===== src/rtl/spi_reg_peripheral.sv =====
// rtl/spi_reg_peripheral.sv - SPI mode 0 slave with framed command access to a local register bank
// Optional macro SPI_AUTOINC_EN: post-increment the register address after every data byte.
module spi_reg_peripheral #(
  parameter int BYTE_W      = 8,
  parameter int ADDR_W      = 3,
  parameter int SYNC_STAGES = 2
) (
  input  logic                           m_clk,
  input  logic                           rst_n,
  input  logic                           sck_pad,
  input  logic                           csn_pad,
  input  logic                           mosi_pad,
  output logic                           miso_pad,
  output logic                           miso_oe,
  output logic [(2**ADDR_W)*BYTE_W-1:0]  reg_out,
  output logic                           wr_strobe,
  output logic [ADDR_W-1:0]              wr_addr,
  output logic                           frame_done
);
  localparam int NUM_REGS = 2**ADDR_W;
  localparam int CNT_W    = $clog2(BYTE_W);
  localparam int S        = SYNC_STAGES;

  typedef enum logic [2:0] {IDLE, CMD, DATA_WR, DATA_RD, ERR} state_t;

  logic [S-1:0]        sck_sync, csn_sync, mosi_sync, sync_fill;
  logic                sck_rise, sck_fall, csn_rise, csn_fall, mosi_s;
  state_t              state, state_eff;
  logic                armed, err_sticky, byte_done, cmd_bad, active;
  logic [CNT_W-1:0]    bit_cnt, cnt_inc, cnt_eff;
  logic [BYTE_W-2:0]   rx_shift, frame_cnt;
  logic [BYTE_W-1:0]   rx_next, tx_shift, status;
  logic [ADDR_W-1:0]   addr;
  logic [BYTE_W-1:0]   regs [NUM_REGS];

  // sync_fill marks when every synchroniser stage holds a real pad sample rather than a reset value
  always_ff @(posedge m_clk or negedge rst_n) begin
    if (!rst_n) begin
      sck_sync  <= '0;
      csn_sync  <= '1;
      mosi_sync <= '0;
      sync_fill <= '0;
    end else begin
      sck_sync  <= {sck_sync[S-2:0], sck_pad};
      csn_sync  <= {csn_sync[S-2:0], csn_pad};
      mosi_sync <= {mosi_sync[S-2:0], mosi_pad};
      sync_fill <= {sync_fill[S-2:0], 1'b1};
    end
  end

  assign sck_rise = sck_sync[S-2] & ~sck_sync[S-1];
  assign sck_fall = ~sck_sync[S-2] & sck_sync[S-1];
  assign csn_rise = csn_sync[S-2] & ~csn_sync[S-1];
  assign csn_fall = ~csn_sync[S-2] & csn_sync[S-1];
  assign mosi_s   = mosi_sync[S-1];

  // cnt_eff/state_eff reflect this cycle's SCK rise so a simultaneous CSN rise sees the completed byte
  always_comb begin
    rx_next   = {rx_shift, mosi_s};
    status    = {err_sticky, frame_cnt};
    cnt_inc   = (bit_cnt == CNT_W'(BYTE_W-1)) ? '0 : bit_cnt + 1'b1;
    active    = (state == CMD) || (state == DATA_WR) || (state == DATA_RD);
    byte_done = active && sck_rise && (bit_cnt == CNT_W'(BYTE_W-1));
    cmd_bad   = |(rx_next[BYTE_W-2:0] >> ADDR_W);
    cnt_eff   = (active && sck_rise) ? cnt_inc : bit_cnt;
    state_eff = state;
    if (byte_done && state == CMD)
      state_eff = cmd_bad ? ERR : (rx_next[BYTE_W-1] ? DATA_RD : DATA_WR);
  end

  always_ff @(posedge m_clk or negedge rst_n) begin
    if (!rst_n) begin
      state      <= IDLE;
      armed      <= 1'b0;
      bit_cnt    <= '0;
      rx_shift   <= '0;
      tx_shift   <= '0;
      addr       <= '0;
      frame_cnt  <= '0;
      err_sticky <= 1'b0;
      miso_pad   <= 1'b0;
      miso_oe    <= 1'b0;
      wr_strobe  <= 1'b0;
      wr_addr    <= '0;
      frame_done <= 1'b0;
      for (int i = 0; i < NUM_REGS; i++) regs[i] <= '0;
    end else begin
      wr_strobe  <= 1'b0;
      frame_done <= 1'b0;
      if (sync_fill[S-1] && csn_sync[S-1]) armed <= 1'b1;
      if (state == IDLE) begin
        if (csn_fall && armed) begin
          state      <= CMD;
          bit_cnt    <= '0;
          miso_oe    <= 1'b1;
          tx_shift   <= status;
          miso_pad   <= status[BYTE_W-1];
          err_sticky <= 1'b0;
        end
      end else begin
        if (active && sck_rise) begin
          rx_shift <= rx_next[BYTE_W-2:0];
          bit_cnt  <= cnt_inc;
          state    <= state_eff;
          if (byte_done && state == CMD) begin
            addr <= rx_next[ADDR_W-1:0];
            if (cmd_bad) err_sticky <= 1'b1;
          end else if (byte_done && state == DATA_WR) begin
            regs[addr] <= rx_next;
            wr_strobe  <= 1'b1;
            wr_addr    <= addr;
`ifdef SPI_AUTOINC_EN
            addr <= addr + 1'b1;
`endif
          end
        end
        if (active && sck_fall) begin
          if (bit_cnt != '0) begin
            tx_shift <= tx_shift << 1;
            miso_pad <= tx_shift[BYTE_W-2];
          end else if (state == DATA_RD) begin
            tx_shift <= regs[addr];
            miso_pad <= regs[addr][BYTE_W-1];
`ifdef SPI_AUTOINC_EN
            addr <= addr + 1'b1;
`endif
          end else begin
            tx_shift <= '0;
            miso_pad <= 1'b0;
          end
        end
        if (state == ERR) miso_pad <= 1'b0;
        if (csn_rise) begin
          state    <= IDLE;
          miso_oe  <= 1'b0;
          miso_pad <= 1'b0;
          bit_cnt  <= '0;
          if (cnt_eff != '0) begin
            err_sticky <= 1'b1;
          end else if (state_eff == DATA_WR || state_eff == DATA_RD) begin
            frame_done <= 1'b1;
            frame_cnt  <= frame_cnt + 1'b1;
          end
        end
      end
    end
  end

  for (genvar i = 0; i < NUM_REGS; i++) begin : g_reg_out
    assign reg_out[i*BYTE_W +: BYTE_W] = regs[i];
  end

endmodule

===== config.mk =====
export PLATFORM = ihp-sg13g2
export DESIGN_NAME = spi_reg_peripheral
export DESIGN_NICKNAME = d
export VERILOG_FILES = /design/src/rtl/spi_reg_peripheral.sv
export SDC_FILE = /design/constraint.sdc
export NUM_CORES = 1
export LEC_CHECK = 0
export BUFFER_PORTS_ARGS = -buffer_cell sg13g2_buf_2
export CAP_MARGIN = 0
export CORE_UTILIZATION = 35
export CTS_CLUSTER_DIAMETER = 200
export DETAILED_ROUTE_END_ITERATION = 12
export PLACE_DENSITY = 0.58
export SLEW_MARGIN = 20
export SYNTH_ARGS = -nofsm -noshare
export SYNTH_HDL_FRONTEND = slang
export SYNTH_SLANG_ARGS = --single-unit

===== constraint.sdc =====
create_clock -name m_clk -period 1.45 [get_ports m_clk]
set_clock_uncertainty 0.2 [all_clocks]
set_input_delay 0.0725 -clock m_clk [delete_from_list [all_inputs] [get_ports m_clk]]
set_output_delay 0.0725 -clock m_clk [all_outputs]
set_load 0.02 [all_outputs]

### Word-level counts from Yosys, hierarchy flattened

Index checks and enable logic that the tools add are counted.

* bitwise logic cells: 12
* add/sub/neg operators: 2
* multiplexer cells: 48
* equality and inequality tests: 8
* $lt $le $gt $ge: 2
* reductions and logical operators: 27

Operators with widths (number)
* bitwise mux 64 bit: 1
* two-way mux 7 bit: 5
* two-way mux 3 bit: 11
* two-way mux 1 bit: 26
* binary-select mux 8 bit (select 3 bit): 1
* demux 8 bit (select 3 bit): 1
* two-way mux 8 bit: 3
* == test 3 x 2 -> 1 bit (second input constant): 4
* AND reduction 2 bit: 5
* nonzero test 3 bit: 3
* logical AND 1 bit: 8
* AND reduction 4 bit: 2
* adder 7 x 1 -> 7 bit (second input constant): 1
* NOT 1 bit: 7
* == test 3 bit (second input constant): 2
* bitwise AND 1 bit: 4
* >= comparator 4 bit (second input constant): 1
* < comparator 4 x 1 -> 1 bit (second input constant): 1
* NOT 3 -> 4 bit: 1
* nonzero test 2 bit: 2
* nonzero test 4 bit: 1
* OR reduction 4 bit: 1
* adder 3 x 1 -> 3 bit (second input constant): 1
* == test 3 x 1 -> 1 bit (second input constant): 1
* 4 further kinds: 6

* bits of input ports: 5
* flip-flop bits (word level): 111
* output and inout bits: 71
* logic and storage cells: 124

### Depth between registers and ports, before layout

Gate-level depths: netlist of the first run.

* word-level depth: 13
* mapped depth: 9
* mapped depth without buffers: 5

### Least setup slack after synthesis of the first run

OpenSTA, ideal clock, no wires.

* path kind: register -> register
* start: register state[0]
* end: register regs (netlist bit reg_out[22])
* arrival: 1.065 ns
* buffers on the path: 3
* slack: 0.063 ns
* clock period less this slack: 1.387 ns
* setup time: 0.122 ns
* cell stages (with the launch flop): 9
* required time: 1.128 ns
* cell sequence: dfrbpq_1 buf_8 nor2_2 nand3b_1 buf_4 nor4_2 and2_1 buf_4 mux2_1

* cells in the longest elaborated chain, start to end: 8
* elaborated cells on any way between the ends: 13
* those cells by class: eq/ne (3); bitwise (2); reduce/logical (8)

RTL lines
* start: declaration: line 28 `state_t state, state_eff;`
* start signal: assignment: line 104 `state <= state_eff;`
* == test 3 x 1 -> 1 bit or == test 3 x 2 -> 1 bit (tied branches): line 62, 105, 108
* logical OR 1 bit (2 in a row): line 62 `active = (state == CMD) || (state == DATA_WR) || (state == DATA_RD);`
* logical AND 1 bit: line 63, 101
* logical AND 1 bit: line 63 `byte_done = active && sck_rise && (bit_cnt == CNT_W'(BYTE_W-1));`
* logical AND 1 bit: line 105 `if (byte_done && state == CMD) begin`
* NOT 1 bit (no line)
* AND reduction 4 bit (no line) *
* end signal: indexed assignment: line 109 `regs[addr] <= rx_next;`
* end: declaration: line 34 `logic [BYTE_W-1:0] regs [NUM_REGS];`

Every way passes the cells marked *; elsewhere a longest branch is shown, timed or not.
A chain may end at the register's enable or synchronous reset.

### Worst setup path after layout of the first run

* start: register state[0]
* end: register regs (netlist bit reg_out[62])

Same word-level chain as after synthesis.

==> out/metrics.cfg, run 1 <==
[clocking]
cts_tree = built
cts_made_buffers = 17
cts_buffer_depth = 2
clk_latency_ns = 0.31
cts-root-buf = buf_8
cts.sinks = 111
htreeDepth = 4
clk_pin_slew_ns = 0.03

[yosys]
yosysWarnings = 1
synth_cells = 444
ys_ff_latch = 111
synth_mux_area_frac = 0.176
synthSimpleGateAreaFrac = 0.112
synth-compound-area-share = 0.0753
syn_nets = 449
syn_avg_cell_area_um2 = 21.4
netlist_area_mm2 = 0.00948
synth-main-ff-cell = dfrbpq_1
ys_seq_area_frac = 0.573
synth_cell_types = 34
synth_comb_area_leader = multiplexers
synth_xor_area_frac = 0.0107

[flow_run]
drv_cap = 0

[power]
power_uw = 7580
power.leakage_uw = 1.01
ir_worst_vdd_mv = 11.6
powerDensity_mw_per_mm2 = 641

[drt]
vias = 3961
postRouteAntennaNets = 0
routed_via_density = 6.46
drc = 0
drt_wl_total_um = 20800
drt_iter0_drc = 173
firstDrtPassIters = 4
wl_per_cell_um = 33.8

[grt]
first_global_vias = 4304
grt_max_degree = 17
grt_pass1_wl_um = 31300
antenna_found_initial = 0
overflow = 0
grt.total_usage = 0.0709

[sta]
hold_ws_ns = 0.0333
fmax_mhz = 674
setup-violations-final = 22
drv_fanout = 1
worstMarginPinSlew_ns = 0.243
period_minus_slack_ns = 1.48
hold_viol_final = 0
slew_viol_final = 0
relSlewSlack = 0.903
fin_setup_tns_ns = -0.270
min_period_over_period = 1.02
setup_slack_ns = -0.0344
rsz0062_at_grt = true

[die]
die_x_um = 200
coreArea_mm2 = 0.0267
start_util = 0.355
dieArea_mm2 = 0.0398
taps = 0
io_pins = 76
die_h_um = 200
rows = 43

[critical_path]
crit_family = simple AND/OR/NAND/NOR gates
required_ns = 1.42
crit_type = flop to flop
crit_fanout = 8
arrival_ns = 1.45
critPathMaxStageDelay_ns = 0.20
path_cells = nor2_2, nand3b_1, buf_4, nor3_2, buf_2, nand3_1, buf_8, mux2_1
end_kind = flop
path_buf_inv = 3
slowest_stage = dfrbpq_2
critPathLaunchType = flop

[cells_and_area]
final_cells = 613
final_nets = 619
final_core_util = 0.443
num_antenna_cells = 0
drive_above_1_share = 0.250
syn_to_final_growth_pct = 24.6

[place]
portBuffers = 75
gp_congestion = 0.518
dp.cells = 574
dp.final_hpwl_um = 16000

[status]
status = complete, but fails checks
violations = fanout limit, setup timing

[hold_path]
hp-class = input pin to flop

==> cell type report <==
cell class | instances | area, µm²
repair buffers | 193 | 1950
fillers | 1562 | 14900
inverters | 9 | 49.0
tie cells | 1 | 7.26
clock inverters | 1 | 5.44
clock buffers | 17 | 749
multi-input cells | 281 | 3610
flip-flops and latches | 111 | 5450
==> metrics by stage <==
stage                     instance area (µm²)  setup WS [ns]
after floorplan                          9480         0.0629
after global placement                  10600        -0.0589
after detailed placement                10600        -0.0518
after CTS                               11500         0.0276
after global routing                    11800         -0.155
final                                   11800        -0.0344
==> final timing paths <==
path,slack [ns],cells past startpoint,startpoint,end
max,-0.03,8,state[0]$_DFFE_PN0P_,reg_out[62]$_DFFE_PN0P_
min,0.03,2,mosi_pad,mosi_sync[0]$_DFF_PN0_
max reg2reg,-0.03,8,state[0]$_DFFE_PN0P_,reg_out[62]$_DFFE_PN0P_
min reg2reg,0.03,0,csn_sync[0]$_DFF_PN1_,csn_sync[1]$_DFF_PN1_
max in group asynchronous,0.43,4,rst_n,reg_out[22]$_DFFE_PN0P_
min in group asynchronous,0.20,2,rst_n,rx_shift[3]$_DFFE_PN0P_
==> layout by cell type, fill, tap and decap left out, drive strengths merged, types with 4 or more instances in the layout <==
cell         count
mux2            88
nor3            10
a22oi           16
and2            14
dlygate4sd3      7
xnor2            6
or2              4
a21o             4
dfrbpq         111
nand3           12
a221oi          10
inv             10
nor2            23
o21ai           25
buf            203
nor2b            8
nand2           19
nand2b           5
a21oi           13
nor4             4
nand4            7
==> cells in the mapped netlist (10+ instances only) <==
master    instances  area [µm²]
a21oi_1          13         118
a221oi_1         10         145
a22oi_1          16         174
and2_1           14         127
buf_1            19         138
buf_2            10        90.7
buf_4            11         160
dfrbpq_1        111        5440
mux2_1           88        1600
nand2_1          19         138
nand3_1          12         109
nor2_1           20         145
o21ai_1          25         227
==> cells by family after synthesis <==
| kind of cell | Yosys count |
|---|---|
| other | 1 |
| AND/OR/NAND/NOR | 116 |
| buffers and inverters | 51 |
| flip-flops | 111 |
| AO/OA/AOI/OAI | 68 |
| XOR/XNOR | 7 |
| multiplexers | 90 |
==> state kept, by name, summed over array words and instances, names as in the netlist <==
| signal | cells |
|---|---|
| tx_shift | 7 |
| mosi_sync | 2 |
| frame_cnt | 7 |
| rx_shift | 7 |
| wr_addr | 3 |
| miso_oe | 1 |
| reg_out | 64 |
| csn_sync | 2 |
| sck_sync | 2 |
| miso_pad | 1 |
| addr | 3 |
| bit_cnt | 3 |
| frame_done | 1 |
| err_sticky | 1 |
| wr_strobe | 1 |
| sync_fill | 2 |
| state | 3 |
| armed | 1 |
==> layer usage <==
layer   routed length [µm]  GRT usage  vias up
Metal1                   -          -     2014
Metal2               10500      0.166     1862
Metal3                9740      0.121       81
Metal4                 475   0.000779        4
Metal5                  50          0        -
==> report_power, final <==
part	internal [µW]	switching [µW]
Combinational	233	394
Clock	1660	842
Sequential	4370	82.4
==> what timing repair did <==
item | 4_1_cts | 5_1_grt
setup buffers | 4 | 12
resized for setup | 5 | 32
gates cloned | 0 | 0
endpoints found under the setup margin | 59 | 85
hold buffers | 6 | 1
hold endpoints to repair | 13 | 1
pin swaps | 1 | 17
Power figures use the tool's default switching activity.
==> run 2: changes to the inputs <==
Settings changed: ABC_AREA set to 1, CORE_MARGIN set to 18.
==> run 2 against run 1 <==
Against the previous run:
- the run still ends with fanout limit, setup timing unresolved
- sequential cell count unchanged
- synthesized area decreased by 2.3%
- final cell count increased by 26%
- critical endpoint is now reg_out[51]$_DFFE_PN0P_
- highest routed layer is now Metal4
==> out/metrics.cfg, run 2 <==
[status]
status = complete, but fails checks  ; unchanged
violations = fanout limit, setup timing  ; unchanged

[critical_path]
critPathLaunchType = flop  ; unchanged
worstReg2RegStart = state[2]$_DFFE_PN0P_  ; was state[0]$_DFFE_PN0P_
worst_r2r_endpoint = reg_out[51]$_DFFE_PN0P_  ; was reg_out[62]$_DFFE_PN0P_
critPathMaxStageDelay_ns = 0.18  ; was 0.20 ns
r2r_setup_slack_ns = -0.01  ; was -0.03 ns
path_buf_inv = 5  ; was 3
crit_type = flop to flop  ; unchanged
crit_top_cell = buf_1
r2r_cells = 11  ; was 8
required_ns = 1.43  ; was 1.42 ns
crit_family = simple AND/OR/NAND/NOR gates  ; unchanged
arrival_ns = 1.44  ; was 1.45 ns
end_kind = flop  ; unchanged
slowest_stage = dfrbpq_2  ; unchanged
path_cells = inv_2, nor2b_2, nand4_1, inv_1, nand2_2, nor2_2, nand3_1, buf_4, buf_1, buf_1, o21ai_1  ; was nor2_2, nand3b_1, buf_4, nor3_2, buf_2, nand3_1, buf_8, mux2_1
crit_fanout = 6  ; was 8

[cells_and_area]
layout_common_cells = nand2_1, dfrbpq_1, buf_2  ; was dfrbpq_1, buf_2, mux2_1
fill_cells = 1573  ; was 1562
largest_register_ffs = 64  ; unchanged
drive_above_1_share = 0.247  ; was 0.250
layout_commonest_cell = nand2_1  ; was dfrbpq_1
num_antenna_cells = 0  ; unchanged
syn_to_final_growth_pct = 28.0  ; was 24.6%
final_core_util = 0.461  ; was 0.443
seqCellArea_mm2 = 0.00544  ; was 0.00545 mm²
final_nets = 765  ; was 619
final_cells = 773  ; was 613
multi_input_area_mm2 = 0.00337  ; was 0.00361 mm²

[sta]
worstMarginPinSlew_ns = 0.292  ; was 0.243 ns
drv_fanout = 1  ; unchanged
setup_slack_ns = -0.0139  ; was -0.0344 ns
setup-violations-final = 1  ; was 22
fin_setup_tns_ns = -0.0139  ; was -0.270 ns
slew_viol_final = 0  ; unchanged
rsz0062_at_grt = true  ; unchanged
relSlewSlack = 0.883  ; was 0.903
period_minus_slack_ns = 1.46  ; was 1.48 ns
hold_viol_final = 0  ; unchanged
min_period_over_period = 1.01  ; was 1.02
fmax_mhz = 683  ; was 674 MHz

[die]
io_pins = 76  ; unchanged
taps = 0  ; unchanged
dieArea_mm2 = 0.0395  ; was 0.0398 mm²
coreArea_mm2 = 0.0258  ; was 0.0267 mm²
start_util = 0.360  ; was 0.355
rows = 42  ; was 43
die_x_um = 199  ; was 200 µm
die_h_um = 199  ; was 200 µm

[yosys]
ys_ff_latch = 111  ; unchanged
ys_seq_area_frac = 0.587  ; was 0.573
synth_cell_types = 29  ; was 34
synth_cells = 564  ; was 444
yosysWarnings = 1  ; unchanged
syn_avg_cell_area_um2 = 16.4  ; was 21.4 µm²
yosys.area.top_type = dfrbpq_1  ; unchanged
synth_area_leaders = dfrbpq_1, nand2_1, o21ai_1  ; was dfrbpq_1, mux2_1, o21ai_1
netlist_area_mm2 = 0.00927  ; was 0.00948 mm²
synth_top_area_share = 0.587  ; was 0.573
post-synth-top-count-cell = nand2_1  ; was dfrbpq_1
syn_nets = 569  ; was 449
synth-main-ff-cell = dfrbpq_1  ; unchanged
synth_commonest_cells = nand2_1, dfrbpq_1, o21ai_1  ; was dfrbpq_1, mux2_1, o21ai_1

[drt]
firstDrtPassIters = 4  ; unchanged
postRouteAntennaNets = 0  ; unchanged
drt_wl_total_um = 21000  ; was 20800 µm
drc = 0  ; unchanged
drt_iter0_drc = 260  ; was 173
routed_via_density = 5.81  ; was 6.46
wl_per_cell_um = 27.2  ; was 33.8 µm
vias = 4492  ; was 3961

[clocking]
cts_made_buffers = 17  ; unchanged
cts.sinks = 111  ; unchanged
cts-root-buf = buf_8  ; unchanged
clk_pin_slew_ns = 0.03  ; about the same
htreeDepth = 4  ; unchanged
cts_tree = built  ; unchanged
clk_latency_ns = 0.30  ; was 0.31 ns
cts_buffer_depth = 2  ; unchanged

[power]
power_uw = 8210  ; was 7580 µW
powerDensity_mw_per_mm2 = 692  ; was 641 mW/mm²
ir_worst_vdd_mv = 42.4  ; was 11.6 mV
power.leakage_uw = 0.933  ; was 1.01 µW

[place]
portBuffers = 75  ; unchanged
dp.cells = 715  ; was 574
gp_congestion = 0.469  ; was 0.518
dp.final_hpwl_um = 16300  ; was 16000 µm

[flow_run]
drv_cap = 0  ; unchanged

[hold_path]
worst_hold_path.num_cells = 0  ; was 2
hp-class = flop to flop  ; was input pin to flop
hp-start = sck_sync[0]$_DFF_PN0_  ; was mosi_pad
whs_endpoint = sck_sync[1]$_DFF_PN0_  ; was mosi_sync[0]$_DFF_PN0_

[grt]
grt.total_usage = 0.0718  ; was 0.0709
first_global_vias = 4489  ; was 4304
grt_max_degree = 17  ; unchanged
antenna_found_initial = 0  ; unchanged
overflow = 0  ; unchanged
grt_pass1_wl_um = 31700  ; was 31300 µm

==> run 2: kinds of logic after synthesis <==
logic type / count (synthesis) / synth area share
DFF: 111 / 0.587
xor gates and xnor gates: 7 / 0.0110
AOI/OAI and AO/OA: 131 / 0.132
and+or+nand+nor: 245 / 0.212
buffers and inverters: 69 / 0.0574
other: 1 / 0.000783
==> run 2: final cells by class <==
class | count | area share
clock buffer | 31 | 0.0717
clock inverter | 1 | 0.000459
inverter | 49 | 0.0246
multi-input combinational | 383 | 0.284
sequential | 111 | 0.459
tie | 1 | 0.000612
timing repair buffer | 197 | 0.160
==> run 2: worst max-delay path by stage <==
stage                               endpoint  slack [ns]                  from  depth (start not counted)
finish               reg_out[51]$_DFFE_PN0P_       -0.01  state[2]$_DFFE_PN0P_                         11
global route         reg_out[51]$_DFFE_PN0P_        -0.1  state[2]$_DFFE_PN0P_                         11
CTS                 frame_cnt[5]$_DFFE_PN0P_       0.002  state[2]$_DFFE_PN0P_                         13
detailed placement  frame_cnt[2]$_DFFE_PN0P_       -0.06  state[2]$_DFFE_PN0P_                         13
global placement    frame_cnt[6]$_DFFE_PN0P_       -0.04  state[2]$_DFFE_PN0P_                         13
floorplan            reg_out[51]$_DFFE_PN0P_       -0.02  state[2]$_DFFE_PN0P_                         10
==> run 2: through the flow <==
stage	hold slack, ns	setup WS (ns)	area [µm²]
floorplan	-0.0953	-0.0227	9300
global placement	-0.0350	-0.0381	10500
detailed placement	-0.0352	-0.0588	10500
CTS	0.0116	0.00241	11500
global route	0.0171	-0.0985	11900
finish	0.00658	-0.0139	11900
==> run 2: timing repair <==
| action | in CTS | in global routing |
|---|---|---|
| setup buffers | 7 | 14 |
| resized for setup | 7 | 49 |
| setup endpoints to repair | 17 | 78 |
| hold buffers | 6 | 0 |
| pin swaps | 5 | 20 |
| hold endpoints to repair | 16 | 0 |
==> run 2: per-layer routing <==
| layer | track usage | routed length, µm | vias to the layer above |
|---|---|---|---|
| Metal5 | 0 | 0 | - |
| Metal4 | 0.00146 | 447 | 0 |
| Metal3 | 0.120 | 9770 | 74 |
| Metal2 | 0.171 | 10800 | 2060 |
| Metal1 | - | - | 2358 |
==> run 2: power breakdown <==
part           internal (µW)  switching [µW]
Clock                   1760             872
Combinational            320             689
Sequential              4480            86.4
==> run 3: changes to the inputs <==
Settings changed: CORE_UTILIZATION 35 to 29, GPL_ROUTABILITY_DRIVEN set to 0, PLACE_DENSITY 0.58 to 0.49.
Clock period 1.45 ns to 1.55 ns, I/O delays scaled along.
==> run 3 against run 2 <==
Against the previous run:
- the flow finishes with violations (fanout limit)
- critical path depth rose by 2
- die area rose by 17%
- sequential cell count did not move
- power fell by 8.0%
- clock-buffer cell count fell by 14
- combinational power fell by 8%
==> out/metrics.cfg, run 3 (synthesized netlist as in run 2, its figures left out) <==
[clocking]
clk_latency_ns = 0.30  ; about the same
clk_pin_slew_ns = 0.03  ; about the same
cts_buffer_depth = 2  ; unchanged
cts_tree = built  ; unchanged
cts-root-buf = buf_8  ; unchanged
htreeDepth = 4  ; unchanged
cts_made_buffers = 17  ; unchanged
cts.sinks = 111  ; unchanged

[sta]
fin_setup_tns_ns = 0  ; was -0.0139 ns
fmax_mhz = 683  ; about the same
relSlewSlack = 0.883  ; about the same
drv_fanout = 1  ; unchanged
setup-violations-final = 0  ; was 1
rsz0062_at_grt = true  ; unchanged
slew_viol_final = 0  ; unchanged
min_period_over_period = 0.945  ; was 1.01
setup_slack_ns = 0.0857  ; was -0.0139 ns
hold_viol_final = 0  ; unchanged
period_minus_slack_ns = 1.46  ; about the same
worstMarginPinSlew_ns = 0.294  ; was 0.292 ns

[drt]
drt-metal2-wl_um = 11900  ; was 10800 µm
drc = 0  ; unchanged
firstDrtPassIters = 4  ; unchanged
vias = 4419  ; was 4492
wl_metal4_um = 587  ; was 447 µm
drt_wl_total_um = 22500  ; was 21000 µm
routed_via_density = 5.96  ; was 5.81
postRouteAntennaNets = 0  ; unchanged
wl_per_cell_um = 30.4  ; was 27.2 µm
drt_iter0_drc = 272  ; was 260
routed-wl-metal3_um = 10100  ; was 9770 µm

[die]
coreArea_mm2 = 0.0316  ; was 0.0258 mm²
rows = 47  ; was 42
die_h_um = 215  ; was 199 µm
taps = 0  ; unchanged
start_util = 0.293  ; was 0.360
die_x_um = 215  ; was 199 µm
io_pins = 76  ; unchanged
dieArea_mm2 = 0.0461  ; was 0.0395 mm²

[hold_path]
worst_hold_path.num_cells = 0  ; unchanged
hp-start = sck_sync[0]$_DFF_PN0_  ; unchanged
hp-class = flop to flop  ; unchanged
whs_endpoint = sck_sync[1]$_DFF_PN0_  ; unchanged

[grt]
overflow = 0  ; unchanged
first_global_vias = 4496  ; was 4489
grt.total_usage = 0.0654  ; was 0.0718
grt_pass1_wl_um = 33000  ; was 31700 µm
grt_max_degree = 17  ; unchanged
antenna_found_initial = 0  ; unchanged

[flow_run]
drv_cap = 0  ; unchanged

[cells_and_area]
syn_to_final_growth_pct = 23.1  ; was 28.0%
drive_above_1_share = 0.202  ; was 0.247
layout_commonest_cell = nand2_1  ; unchanged
num_antenna_cells = 0  ; unchanged
layout_common_cells = nand2_1, dfrbpq_1, o21ai_1  ; was nand2_1, dfrbpq_1, buf_2
design_area_mm2 = 0.0114  ; was 0.0119 mm²
final_cells = 741  ; was 773
largest_register_ffs = 64  ; unchanged
final_nets = 747  ; was 765

[critical_path]
slowest_stage = dfrbpq_2  ; unchanged
required_ns = 1.53  ; was 1.43 ns
worst_r2r_endpoint = frame_cnt[5]$_DFFE_PN0P_  ; was reg_out[51]$_DFFE_PN0P_
crit_fanout = 8  ; was 6
path_buf_inv = 3  ; was 5
path_cells = inv_2, nor2b_2, buf_2, nand2_2, nand2_1, nand2_2, nor2_2, nand2_1, nor2b_1, nand3_1, buf_4, nand2_1, nand2_1  ; was inv_2, nor2b_2, nand4_1, inv_1, nand2_2, nor2_2, nand3_1, buf_4, buf_1, buf_1, o21ai_1
critPathLaunchType = flop  ; unchanged
crit_type = flop to flop  ; unchanged
r2r_setup_slack_ns = 0.09  ; was -0.01 ns
end_kind = flop  ; unchanged
crit_family = simple AND/OR/NAND/NOR gates  ; unchanged
arrival_ns = 1.44  ; about the same
crit_top_cell = nand2_1  ; was buf_1
critPathMaxStageDelay_ns = 0.19  ; was 0.18 ns
r2r_cells = 13  ; was 11
worstReg2RegStart = state[2]$_DFFE_PN0P_  ; unchanged

[power]
power.leakage_uw = 1.32  ; was 0.933 µW
ir_worst_vdd_mv = 12.9  ; was 42.4 mV
powerDensity_mw_per_mm2 = 662  ; was 692 mW/mm²
power_uw = 7560  ; was 8210 µW

[place]
place_ws_ns = -0.0241  ; was -0.0588 ns
dp.cells = 708  ; was 715
placed_area_mm2 = 0.0104  ; was 0.0105 mm²
dp.final_hpwl_um = 17700  ; was 16300 µm
portBuffers = 75  ; unchanged

[status]
status = complete, but fails checks  ; unchanged
violations = fanout limit  ; was fanout limit, setup timing

## run 3: cell count changes in the layout (fill, tap and decap cells not counted), moves of 2 or more
cell / delta
nor2_1: +2
nor2_2: -2
nand2_1: +14
buf_2: -16
nand2_2: -14
buf_8: -7
buf_1: -8
## run 3: metal layers
| layer | share of wire | vias to the layer above | track usage |
|---|---|---|---|
| Metal1 | - | 2299 | - |
| Metal2 | 0.53 | 2045 | 0.160 |
| Metal3 | 0.45 | 75 | 0.106 |
| Metal4 | 0.026 | 0 | 0.000769 |
| Metal5 | 0 | - | 0 |
## run 3: area by class of cell
type                    count  area [µm²]
flip-flops and latches    111        5440
clock inverters             1        5.44
clock buffers              17         749
repair buffers            179        1610
multi-input cells         383        3310
fillers                  2060       20200
tie cells                   1        7.26
inverters                  49         283
## run 3: worst max path at each step
stage                         startpoint                  endpoint  slack, ns  depth (start not counted)
floorplan           state[2]$_DFFE_PN0P_   reg_out[54]$_DFFE_PN0P_       0.07                         11
global placement    state[2]$_DFFE_PN0P_  frame_cnt[5]$_DFFE_PN0P_       0.04                         13
detailed placement  state[2]$_DFFE_PN0P_  frame_cnt[5]$_DFFE_PN0P_      -0.02                         13
CTS                 state[2]$_DFFE_PN0P_  frame_cnt[5]$_DFFE_PN0P_       0.01                         13
global route        state[2]$_DFFE_PN0P_  frame_cnt[5]$_DFFE_PN0P_      -0.02                         13
finish              state[2]$_DFFE_PN0P_  frame_cnt[5]$_DFFE_PN0P_       0.09                         13
## run 3: what timing repair did
| action | in CTS | in global routing |
|---|---|---|
| hold buffers | 6 | 0 |
| pin swaps | 0 | 7 |
| setup endpoints to repair | 7 | 44 |
| gates resized for setup | 2 | 28 |
| setup buffers | 0 | 9 |
| endpoints found under the hold margin | 6 | 0 |
| cloned | 0 | 0 |
## run 3: where the power goes
part           internal [µW]  switching [µW]
Combinational            277             651
Clock                   1550             805
Sequential              4190            82.8
Total                   6020            1540
## run 3: metrics by stage
| stage | hold slack [ns] | utilization |
|---|---|---|
| after detailed placement | -0.0273 | 0.329 |
| final | 0.0151 | 0.361 |
| after floorplan | -0.0903 | - |
| after global placement | -0.0286 | 0.329 |
| after global routing | 0.0212 | 0.361 |
| after CTS | 0.00611 | 0.356 |
